--- config.mk ---
export PLATFORM = asap7
export DESIGN_NAME = fifo_sync_param
export DESIGN_NICKNAME = d
export VERILOG_FILES = /design/src/rtl/fifo_sync_param.sv
export SDC_FILE = /design/constraint.sdc
export NUM_CORES = 1
export LEC_CHECK = 0
export CAP_MARGIN = 20
export CORE_MARGIN = 1
export CORE_UTILIZATION = 55
export CORNER = BC
export CTS_BUF_LIST = BUFx8_ASAP7_75t_R
export CTS_CLUSTER_DIAMETER = 30
export DETAILED_ROUTE_END_ITERATION = 10
export DONT_BUFFER_PORTS = 1
export GPL_TIMING_DRIVEN = 0
export HOLD_SLACK_MARGIN = 3.0
export PLACE_DENSITY = 0.77
export SYNTH_ARGS = -nofsm -noshare
export SYNTH_HDL_FRONTEND = slang
export SYNTH_SLANG_ARGS = --single-unit
--- constraint.sdc ---
# times in ps, capacitances in fF
create_clock -name CLK -period 760 [get_ports CLK]
set_input_delay 76 -clock CLK [delete_from_list [all_inputs] [get_ports CLK]]
set_output_delay 76 -clock CLK [all_outputs]
set_load 1 [all_outputs]
--- src/rtl/fifo_sync_param.sv ---
// Single-clock parametrised FIFO with occupancy count, almost-full/empty thresholds
// and selectable first-word-fall-through read mode. Optional OVF/UDF sticky flags under FIFO_ERR_FLAGS_EN.
module fifo_sync_param #(
  parameter int WIDTH     = 8,
  parameter int DEPTH     = 16,
  parameter int AFULL_TH  = DEPTH - 2,
  parameter int AEMPTY_TH = 2,
  parameter int FWFT      = 0
) (
  input  logic                   CLK,
  input  logic                   NRST,
  input  logic                   W_EN,
  input  logic [WIDTH-1:0]       W_DI,
  input  logic                   REN,
  output logic [WIDTH-1:0]       R_DO,
  output logic                   FULL,
  output logic                   EMPTY,
  output logic                   AFULL,
  output logic                   AEMPTY,
  output logic [$clog2(DEPTH):0] COUNT
`ifdef FIFO_ERR_FLAGS_EN
  ,
  output logic                   OVF,
  output logic                   UDF,
  input  logic                   ERR_CLR
`endif
);

  localparam int ADDRW = $clog2(DEPTH);
  localparam int CNTW  = ADDRW + 1;
  localparam logic [CNTW-1:0] DEPTH_C   = CNTW'(DEPTH);
  localparam logic [CNTW-1:0] AFULL_C   = CNTW'(AFULL_TH);
  localparam logic [CNTW-1:0] AEMPTY_C  = CNTW'(AEMPTY_TH);

  logic [WIDTH-1:0] mem_q [DEPTH];
  logic [ADDRW:0]   wptr_q, wptr_d, rptr_q, rptr_d;
  logic [CNTW-1:0]  count_q, count_d;
  logic             wr_acc, rd_acc;

  // Requests are qualified only by registered flags, so no full pass-through or empty bypass.
  always_comb begin
    wr_acc  = W_EN && !FULL;
    rd_acc  = REN && !EMPTY;
    wptr_d  = wptr_q;
    rptr_d  = rptr_q;
    count_d = count_q;
    if (wr_acc) wptr_d = wptr_q + 1'b1;
    if (rd_acc) rptr_d = rptr_q + 1'b1;
    case ({wr_acc, rd_acc})
      2'b10:   count_d = count_q + 1'b1;
      2'b01:   count_d = count_q - 1'b1;
      default: count_d = count_q;
    endcase
  end

  always_ff @(posedge CLK or negedge NRST) begin
    if (!NRST) begin
      wptr_q  <= '0;
      rptr_q  <= '0;
      count_q <= '0;
    end else begin
      wptr_q  <= wptr_d;
      rptr_q  <= rptr_d;
      count_q <= count_d;
    end
  end

  always_ff @(posedge CLK) begin
    if (wr_acc) mem_q[wptr_q[ADDRW-1:0]] <= W_DI;
  end

  assign COUNT  = count_q;
  assign FULL   = (count_q == DEPTH_C);
  assign EMPTY  = (count_q == '0);
  assign AFULL  = (count_q >= AFULL_C);
  assign AEMPTY = (count_q <= AEMPTY_C);

  // Occupancy comes from count_q, so the pointer wrap bits carry no extra information.
  logic unused_wrap;
  assign unused_wrap = wptr_q[ADDRW] ^ rptr_q[ADDRW];

  generate
    if (FWFT != 0) begin : g_fwft
      assign R_DO = EMPTY ? '0 : mem_q[rptr_q[ADDRW-1:0]];
    end else begin : g_reg
      logic [WIDTH-1:0] rdo_q;
      always_ff @(posedge CLK or negedge NRST) begin
        if (!NRST)       rdo_q <= '0;
        else if (rd_acc) rdo_q <= mem_q[rptr_q[ADDRW-1:0]];
      end
      assign R_DO = rdo_q;
    end
  endgenerate

`ifdef FIFO_ERR_FLAGS_EN
  logic ovf_q, ovf_d, udf_q, udf_d;

  // Set has priority over clear when both happen on the same edge.
  always_comb begin
    ovf_d = ovf_q;
    udf_d = udf_q;
    if (ERR_CLR) begin
      ovf_d = 1'b0;
      udf_d = 1'b0;
    end
    if (W_EN && FULL) ovf_d = 1'b1;
    if (REN && EMPTY) udf_d = 1'b1;
  end

  always_ff @(posedge CLK or negedge NRST) begin
    if (!NRST) begin
      ovf_q <= 1'b0;
      udf_q <= 1'b0;
    end else begin
      ovf_q <= ovf_d;
      udf_q <= udf_d;
    end
  end

  assign OVF = ovf_q;
  assign UDF = udf_q;
`endif

endmodule

== Word-level counts from Yosys, hierarchy flattened ==
Memories as Yosys holds them, arrays and structs flattened. A register that Yosys moved wholly into a read port is not among the register bits.
Cells that the tools add are included.
Storage, ports and cells
  register bits: 15
  RAM bits: 128
  input port bits: 12
  output and inout port bits: 17
  word-level logic and storage cells: 23
  memories kept: 1
Memory list
  mem_q: depth 16, bits a word 8, read ports 1, clocked after Yosys merged registers in 1, wr ports 1, line 35  | logic [WIDTH-1:0] mem_q [DEPTH];
Operators by class
  $add $sub $neg: 4
  order comparisons: 2
  eq/ne operators: 3
  multiplexer cells: 3
  reduce and logical (&&, ||, !) cells: 7
Operators with widths (number)
  $add 5x1->5 const B: 3
  $pmux 5 s2: 1
  $eq 5x5->1 const B: 1
  $ge 5x4->1 const B: 1
  $le 5x2->1 const B: 1
  $logic_not 5->1: 1
  $sub 5x1->5 const B: 1
  $logic_not 1->1: 3
  $eq 2x1->1 const B: 1
  $eq 2x2->1 const B: 1
  $logic_and 1x1->1: 2
  $mux 1: 2
  $reduce_bool 2->1: 1

== Longest topological paths before layout ==
Gate-level depths: netlist of run 1.
  word-level depth: 5
  mapped depth: 12
  mapped depth without buffers: 10

== Worst setup path after synthesis of run 1 ==
Ideal clock, no wire load.
  path type: flip-flop to flip-flop
  start: reg count_q[2] (netlist: COUNT[2])
  end: reg count_q[3] (netlist: COUNT[3])
  setup time: 14.7 ps
  arrival time: 278.7 ps
  data required time: 745.3 ps
  path slack: 466.7 ps
  cell stages (with the launch flop): 13
  buffers on the path: 2
  period minus slack after synthesis: 293.3 ps
  cells stage by stage: DFFASRHQNx1 AND4x2 BUFx6f AOI21x1 OA21x2 BUFx2 FAx1 INVx1 FAx1 NAND2x1 OA211x2 AO21x1 XNOR2x2
On the way
  cells in the longest elaborated chain, start to end: 5
  elaborated cells on any way between the ends: 12
  classes of those cells: add/sub (2); eq/ne (3); mux (1); reduce/logical (6)
RTL lines
  from (decl): line 37  | logic [CNTW-1:0] count_q, count_d;
  from (signal assigned): line 64  | count_q <= count_d;
  $eq 5x5->1 or $logic_not 5->1 (tied branches): line 73, 74
  $logic_not 1->1, on equally long branches: line 42, 43
  $logic_and 1x1->1, on equally long branches: line 42, 43
  $eq 2x1->1 or $eq 2x2->1 (tied branches): line 49  | case ({wr_acc, rd_acc})
  $pmux 5 s2 or $reduce_bool 2->1 (tied branches)
Parallel ways exist; a longest one is shown, timed or not.
A chain may end at the register's enable or synchronous reset.

== Worst setup path after layout of run 1 ==
Ends and elaborated chain as after synthesis.

==> run_results.csv, run 1 <==
group,metric,value,unit
clocking,cts-resized-gates,0,
die,initial_utilization,0.558,
cells_and_area,final_net_count,831,
route,routedWlPerCell,2.35,um
pwr,intPower,0.00113,W
placed_design,routabilityCongestion,0.607,
pwr,p_per_area,15500,nW/um^2
pwr,combPwrFrac,0.443,
pwr,p_sw_frac,0.344,
synth,yosysSeqAreaShare,0.442,
route,first_pass_iters,4,
global_route,grt_max_degree,22,
cells_and_area,final_layout_size_suffix_gt1_frac,0.254,
clocking,cts_hold_buf,0,
setup_path,cp.arrival,354,ps
outcome,status,"completed",
route,drt_iter0_drc,117,
die,die_area,245,sq um
pwr,p_switching,0.000590,W
pwr,p_leak,66.1,nW
clocking,clk_latency,48,ps
synth,syn_area_per_cell,0.132,sq um
die,die_w,15.6,um
clocking,numCtsBuffers,17,
sta,finalCriticalPeriod,321,ps
sta,period_share,0.423,
cells_and_area,fin_cells,930,
clocking,postCtsSetupBuffers,0,
setup_path,worstSetupPathType,"flop to flop",
sta,finClkSkew,3.59,ps
route,antenna_left,0,
route,top_layer,"M5",
min_path,hp-class,"input port to asynchronous set/reset pin",
placed_design,port_buffers,0,
cells_and_area,final_cell_mix,"140 x AO21x1, 128 x DFFHQNx1, 126 x NOR2x1",
clocking,cts_sinks,149,
setup_path,critPathLaunchType,"flop",
die,fp.dieH,15.6,um
setup_path,critical_path_required,793,ps
sta,slew_headroom,0.750,
route,wl_m4,260,um
route,wl_m3,1.10,mm
route,drc,0,
cells_and_area,num-fill-cells,926,
sta,maxSlewViolCount,0,
sta,rsz0062_at_grt,"no",
die,fp.coreArea,184,sq um
global_route,grtUsageTotal,0.110,
pwr,pwr-share-clk,0.146,
synth,synth_area,102,sq um
sta,worst_pin_slew,80.1,ps
global_route,grt_pass1_wl,3.32,mm
cells_and_area,area.growth.synth_to_final,8.21,%
route,vias,6923,
sta,hold_viol,0,
route,m2Wirelength,780,um
flow_run,maxCapViolations,0,
pwr,power_frac_seq,0.411,
clocking,clockBufferDepth,2,
placed_design,numPlacedInstances,898,
synth,yosysUniqueCellTypes,34,
route,drt_wl_total,2.19,mm
clocking,root_buffer,"BUFx8",
synth,syn_inst,778,
sta,max_clock_freq,3110,MHz
global_route,grt_overflow,0,
route,routed_via_density,7.44,
sta,finalSetupViolations,0,
setup_path,crit_fanout,9,
placed_design,dpl.hpwl,1.59,mm
die,io_pins,29,
clocking,clkTransAtPathRegs,13,ps
cells_and_area,antenna_cells,0,
synth,ys_warn_count,1,
pwr,ir_worst_vdd,3.17,mV
setup_path,endpoint_kind,"flop",
global_route,grt_pass1_vias,6228,
cells_and_area,final_common_cell,"AO21x1",
clocking,htreeDepth,4,
die,rows,50,
synth,ys_ff_latch,149,
clocking,cts_tree,"built",
sta,tns,0,ps
==> registers in the layout, indices dropped and copies added (netlist names) <==
signal and count:
mem_q 128, rptr_q 4, wptr_q 4, R_DO 8, COUNT 5
==> Yosys cell counts (all sizes together) <==
library cell / number / area (sq um)
AND3: 10 / 0.875
INV: 67 / 2.95
OA211: 50 / 5.83
OR2: 1 / 0.0875
FA: 2 / 0.408
OR4: 9 / 0.919
NAND2: 54 / 4.72
AO221: 8 / 1.17
BUF: 65 / 6.01
DFFASRHQN: 21 / 7.96
OR3: 6 / 0.569
AOI22: 8 / 1.17
TIEHI: 1 / 0.0437
AND5: 1 / 0.292
XOR2: 1 / 0.160
NOR2: 126 / 11.0
AOI21: 5 / 0.583
AND4: 6 / 0.700
AO32: 1 / 0.117
XNOR2: 8 / 1.28
AOI211: 1 / 0.175
AND2: 38 / 3.50
OA21: 4 / 0.408
AO21: 144 / 12.7
DFFHQN: 128 / 37.3
OAI21: 13 / 1.52
==> worst max-delay path, cell delays in order, from the launching register on <==
cell	delay (ps)
DFFASRHQNx1	56
AND4x2	33
BUFx6f	16
AOI21x1	17
OA21x2	18
BUFx2	21
FAx1	26
INVx1	14
FAx1	28
NAND2x1	12
OA211x2	24
AO21x1	17
XNOR2x2	20
==> layout make-up <==
type                    count  area, sq um  area share
tie cells                  21        0.919     0.00829
inverters                  67         2.95      0.0266
flip-flops and latches    149         45.3       0.409
well taps                 100         2.92      0.0263
clock buffers              23         4.02      0.0363
clock inverters             9        0.598     0.00539
multi-input cells         496         48.2       0.434
plain buffers              65         6.01      0.0542
==> stage by stage <==
stage / hold slack (ps) / setup WS, ps / power (W) / instance area (sq um) / util
6_report: 8.17 / 439 / 0.00172 / 111 / 0.603
3_3_place_gp: 35.1 / 449 / 0.00146 / 106 / 0.578
2_1_floorplan: 34.1 / 467 / 0.00137 / 103 / -
5_1_grt: 5.27 / 429 / 0.00176 / 111 / 0.603
3_5_place_dp: 35.5 / 442 / 0.00147 / 106 / 0.578
4_1_cts: 7.57 / 439 / 0.00171 / 111 / 0.603
==> power groups by stage <==
stage | Combinational (W) | Sequential (W) | Clock, W
floorplan | 0.000673 | 0.000702 | 0
global placement | 0.000743 | 0.000712 | 0
detailed placement | 0.000751 | 0.000715 | 0
CTS | 0.000755 | 0.000706 | 0.000251
global route | 0.000787 | 0.000715 | 0.000260
finish | 0.000760 | 0.000706 | 0.000250
==> final timing paths <==
path,startpoint,to,slack (ps),cells past startpoint
min in group CLK,W_DI[3],mem_q[4][3],29,1
worst max-delay path,COUNT[2],COUNT[3],439,12
worst min register to register,mem_q[13][2],mem_q[13][2],36,1
max in group asynchronous,NRST,rptr_q[3],737,0
worst min-delay path,NRST,COUNT[1],8,0
worst max register to register,COUNT[2],COUNT[3],439,12
==> metal layers <==
metal	vias to the layer above	GRT usage
M4	44	0.0303
M2	3779	0.248
M7	-	0
M3	475	0.228
M5	0	0.0306
M6	0	0
M1	2625	-
==> cell families after synthesis <==
family / synth area share
buffers and inverters: 0.0874
adders and majority gates: 0.00399
and+or+nand+nor: 0.221
AOI/OAI and AO/OA: 0.231
xor gates and xnor gates: 0.0141
DFF: 0.442
other: 0.000427
(Power assumes the default switching activity.)
==> run 2: changes to the inputs <==
ABC_AREA = 1   (was not set)
clock period = 330 ps   (was 760 ps; I/O delays follow)
==> run 2 against run 1 <==
Count of clock-buffer cells in the layout shrank 5; clock power increased by 120%; setup slack worse by 400 ps; register-to-register slack worse by 400 ps; power increased to 2.7 times the previous value; sequential power increased by 110%; clock skew rose by 0.084 ps; via count grew 23%; critical path depth fell by 1; largest cell class unchanged; largest power group unchanged.
==> run_results.csv, run 2 <==
group,metric,value,unit
outcome,status,"completed",
placed_design,dpl-instance-area,133,sq um
global_route,grtUsageTotal,0.112,
synth,yosys.area.top_type,"DFFHQNx1",
route,drc,0,
placed_design,port_buffers,0,
route,drt_wl_total,2.68,mm
die,die_area,300,sq um
setup_path,crit_path_end,"COUNT[3]",
die,initial_utilization,0.559,
global_route,grt_overflow,0,
die,fp.coreArea,231,sq um
synth,ys_ff_latch,149,
setup_path,reg2reg_depth,11,
synth,yosysTopAreaCellShare,0.289,
clocking,htreeDepth,4,
sta,slew_headroom,0.706,
clocking,root_buffer,"BUFx8",
sta,hold_slack,2.73,ps
route,drt_iter0_drc,115,
cells_and_area,antenna_cells,0,
sta,setup_ws,35.2,ps
cells_and_area,final_net_count,1126,
synth,yosys-top-cells-count,"290 x NOR2x1, 182 x AOI21x1, 157 x INVx1",
global_route,grt_pass1_vias,7680,
setup_path,regToRegStartpoint,"COUNT[0]",
global_route,grt_max_degree,22,
synth,yosysSeqAreaShare,0.350,
sta,rsz0062_at_grt,"no",
sta,worst_pin_slew,94.2,ps
setup_path,cp.arrival,331,ps
synth,syn_area_per_cell,0.121,sq um
clocking,clk_latency,49,ps
setup_path,critical_path_required,366,ps
min_path,hp-class,"input port to asynchronous set/reset pin",
sta,finClkSkew,3.67,ps
sta,max_clock_freq,3390,MHz
setup_path,endpoint_kind,"flop",
setup_path,startpoint,"COUNT[0]",
pwr,p_per_area,33600,nW/um^2
die,die_w,17.3,um
setup_path,critPathLaunchType,"flop",
sta,hold_viol,0,
clocking,cts_tree,"built",
die,io_pins,29,
placed_design,routabilityCongestion,0.598,
cells_and_area,final_common_cell,"NOR2x1",
sta,finalSetupViolations,0,
clocking,cts_sinks,149,
placed_design,dpl.hpwl,2.02,mm
synth,ys_warn_count,1,
cells_and_area,area.growth.synth_to_final,6.78,%
setup_path,r2r_slack,35,ps
clocking,clockBufferDepth,2,
route,vias,8527,
die,rows,56,
synth,synth_flop_cell,"DFFHQNx1",
placed_design,place_ws,10.7,ps
die,fp.dieH,17.3,um
route,antenna_left,0,
sta,tns,0,ps
route,routed_via_density,6.89,
global_route,grt_pass1_wl,4.14,mm
cells_and_area,final_cell_mix,"290 x NOR2x1, 182 x AOI21x1, 158 x INVx1",
pwr,p_leak,72.4,nW
flow_run,maxCapViolations,0,
setup_path,reg2reg_to,"COUNT[3]",
synth,yosysMostFrequentCell,"NOR2x1",
sta,maxSlewViolCount,0,
sta,finalCriticalPeriod,295,ps
synth,synth-async-reset-ratio,0.141,
synth,yosys-top-cells-area,"DFFHQNx1 29%, NOR2x1 20%, AOI21x1 16%",
setup_path,worstSetupPathType,"flop to flop",
cells_and_area,largest_register_ffs,128,
cells_and_area,final_layout_size_suffix_gt1_frac,0.157,
route,first_pass_iters,3,
clocking,cts-resized-gates,0,
pwr,ir_worst_vdd,9.61,mV
clocking,clkTransAtPathRegs,14,ps
synth,syn_inst,1068,
clocking,numCtsBuffers,17,
cells_and_area,design_area,138,sq um
sta,period_share,0.893,
synth,yosysUniqueCellTypes,25,
synth,synth_area,129,sq um
route,routedWlPerCell,2.17,um
setup_path,crit_fanout,5,
[run 2: repair_timing]
action                                  in CTS  in global routing
endpoints found under the setup margin       0                  1
endpoints found under the hold margin       22                  0
hold buffers                                 3                  0
setup buffers                                0                  2
[run 2: worst min path at each step]
stage,startpoint,end,slack [ps],cells past startpoint
3_3_place_gp,NRST,R_DO[1],17,0
5_1_grt,NRST,R_DO[2],3,2
3_5_place_dp,NRST,R_DO[1],17,0
2_1_floorplan,NRST,COUNT[0],16,0
6_report,NRST,R_DO[2],3,2
4_1_cts,NRST,R_DO[2],4,2
[run 2: critical path, stage by stage, from the launching register on]
cell and delay [ps]:
DFFASRHQNx1 55, NAND2x1 30, NOR2x1 14, AOI21x1 18, NOR2x2 21, FAx1 37, INVx1 24, FAx1 23
XNOR2x2 31, NOR2x1 10, AOI21x1 9, OAI21x1 7
[run 2: report_power, final]
group          internal [W]  switching (W)
clock network      0.000267       0.000278
logic              0.000929        0.00168
registers           0.00135       0.000134
total               0.00254        0.00209
[run 2: per-layer routing]
layer  global-route usage  wire [um]  up-vias
M1                      -          -     3342
M2                  0.274       1050     4733
M3                  0.225       1320      417
M4                 0.0266        278       35
M5                 0.0196         35        0
M6                      0          0        0
M7                      0          0        -
[run 2: logic make-up (layout without fill, tap and decap cells)]
group           count (synthesis)  after routing  share of synthesized area
fa+ha+maj                       2              2                    0.00316
buf+inv                       231            268                      0.111
flops                         149            149                      0.350
other cells                     1             21                   0.000339
xor+xnor                        8              8                    0.00993
simple gates                  396            396                      0.281
compound gates                281            281                      0.245
[run 2: area by class of cell]
type                            instances  area, sq um
Fill cell                            1235         93.1
Multi-Input combinational cell        687         69.6
Sequential cell                       149         45.3
Buffer                                 73         7.33
Inverter                              158         6.95
Tap cell                              112         3.27
Clock buffer                           18         3.15
Clock inverter                         14         1.08
Tie cell                               21        0.919
Timing Repair Buffer                    5        0.394
[run 2: stage by stage]
| stage | instances | power, W | utilization |
|---|---|---|---|
| after global routing | 1237 | 0.00479 | 0.597 |
| final | 1237 | 0.00463 | 0.597 |
| after global placement | 1200 | 0.00408 | 0.577 |
| after floorplan | 1088 | 0.00381 | - |
| after CTS | 1235 | 0.00463 | 0.596 |
| after detailed placement | 1200 | 0.00410 | 0.577 |
==> run 3: changes to the inputs <==
ABC_AREA = not set   (was 1)
CTS_CLUSTER_SIZE = 12   (was not set)
clock period = 320 ps   (was 330 ps; I/O delays follow)
==> run 3 against run 2 <==
Clock skew down 0.21 ps; sequential share of layout area is 7.7 points higher; fmax down 5.3%; final area is 19% lower; critical path depth is 1 higher; via count down 18%; power fell by 12%; cell count is 24% lower; hold slack better by 1.3 ps; register-to-register slack worse by 27 ps; count of clock-buffer cells in the layout is 5 higher; largest cell class unchanged; highest routed layer is now M6.
==> run_results.csv, run 3 (synthesized netlist as in run 1, its figures left out) <==
group,metric,value,unit
cells_and_area,design_area,112,sq um
global_route,grt_max_degree,22,
clocking,root_buffer,"BUFx8",
cells_and_area,fin_cells,943,
setup_path,critical_path_required,355,ps
route,drt_iter0_drc,147,
clocking,numCtsBuffers,17,
placed_design,dpl.hpwl,1.59,mm
setup_path,crit_fanout,9,
clocking,htreeDepth,4,
die,io_pins,29,
clocking,clk_latency,48,ps
route,wl_m4,267,um
sta,worst_pin_slew,79.0,ps
pwr,p_per_area,36600,nW/um^2
route,routedWlPerCell,2.38,um
global_route,busiest_layer,"M2",
cells_and_area,final_net_count,844,
route,drt_wl_total,2.24,mm
clocking,cts-resized-gates,0,
sta,finClkSkew,3.46,ps
clocking,cts_sinks,149,
global_route,grt_pass1_vias,6261,
cells_and_area,final_common_cell,"AO21x1",
setup_path,endpoint_kind,"flop",
sta,max_clock_freq,3210,MHz
pwr,p_leak,66.7,nW
placed_design,port_buffers,0,
die,initial_utilization,0.558,
sta,period_share,0.973,
global_route,grtUsageTotal,0.112,
cells_and_area,regArea,45.3,sq um
sta,hold_viol,0,
sta,finalCriticalPeriod,311,ps
min_path,hp-class,"input port to asynchronous set/reset pin",
placed_design,dpl-instance-area,106,sq um
sta,rsz0062_at_grt,"no",
route,antenna_left,0,
global_route,grt_use_m2,0.256,
global_route,grt_overflow,0,
sta,tns,0,ps
route,m2Wirelength,808,um
cells_and_area,antenna_cells,0,
sta,finalSetupViolations,0,
sta,maxSlewViolCount,0,
global_route,grtUsagem4,0.0306,
pwr,ir_worst_vdd,7.55,mV
route,first_pass_iters,4,
route,routed_via_density,7.42,
setup_path,cp.arrival,346,ps
route,vias,6994,
cells_and_area,multi_input_area,48.2,sq um
cells_and_area,largest_register_ffs,128,
die,fp.dieH,15.6,um
sta,slew_headroom,0.753,
route,drc,0,
cells_and_area,final_cell_mix,"140 x AO21x1, 128 x DFFHQNx1, 126 x NOR2x1",
global_route,grt_pass1_wl,3.37,mm
cells_and_area,area.growth.synth_to_final,9.18,%
setup_path,worstSetupPathType,"flop to flop",
cells_and_area,num-fill-cells,923,
flow_run,maxCapViolations,0,
placed_design,routabilityCongestion,0.607,
die,fp.coreArea,184,sq um
die,rows,50,
die,die_area,245,sq um
die,die_w,15.6,um
clocking,clkTransAtPathRegs,13,ps
setup_path,critPathLaunchType,"flop",
clocking,clockBufferDepth,2,
outcome,status,"completed",
cells_and_area,final_layout_size_suffix_gt1_frac,0.266,
clocking,cts_tree,"built",
placed_design,place_ws,2.42,ps
placed_design,numPlacedInstances,898,
route,wl_m3,1.12,mm
global_route,grtUsagem3,0.230,
sta,setup_ws,8.73,ps
## run 3: area by class of cell
type | instances | share of cell area
repair buffers | 13 | 0.00886
multi-input cells | 496 | 0.431
inverters | 67 | 0.0263
clock inverters | 9 | 0.00534
tie cells | 21 | 0.00821
flip-flops and latches | 149 | 0.405
well taps | 100 | 0.0261
clock buffers | 23 | 0.0360
plain buffers | 65 | 0.0537
## run 3: where the power goes
part / internal (W) / total [W] / switching [W]
clock network: 0.000334 / 0.000596 / 0.000262
logic: 0.000959 / 0.00183 / 0.000872
registers: 0.00139 / 0.00167 / 0.000279
total: 0.00269 / 0.00410 / 0.00141
## run 3: layer usage
layer,share of wire,up-vias
M1,-,2651
M2,0.36,3840
M3,0.50,455
M4,0.12,46
M5,0.021,2
M6,0.00089,0
M7,0,-
## run 3: path summary, 6_finish.rpt
check,from,end,slack [ps],cells past startpoint
setup / recovery,COUNT[3],COUNT[3],9,12
hold / removal,NRST,COUNT[1],4,2
setup reg to reg,COUNT[3],COUNT[3],9,12
hold reg to reg,mem_q[13][4],mem_q[13][4],36,1
max in group asynchronous,NRST,rptr_q[3],299,2
min in group CLK,W_DI[3],mem_q[4][3],7,2
## run 3: per-stage QoR
stage	hold slack (ps)	util	total power, W
after floorplan	15.1	-	0.00326
after global placement	15.5	0.578	0.00346
after detailed placement	15.6	0.578	0.00348
after CTS	4.03	0.608	0.00408
after global routing	3.39	0.609	0.00421
final	4.04	0.609	0.00410
## run 3: timing repair
item                                    4_1_cts  5_1_grt
gates cloned                                  0        0
pin swaps                                     0        0
endpoints found under the setup margin        1        1
hold buffers                                 10        0
setup buffers                                 1        2
endpoints found under the hold margin        69        0
## run 3: worst max-delay path: stages (launching register included)
cell         delay (ps)
DFFASRHQNx1          52
AND4x2               21
BUFx6f               15
AOI21x1              21
OA21x2               20
BUFx2                21
FAx1                 23
INVx1                15
FAx1                 23
OR3x1                24
OA211x2              25
AO21x1               17
XNOR2x2              20
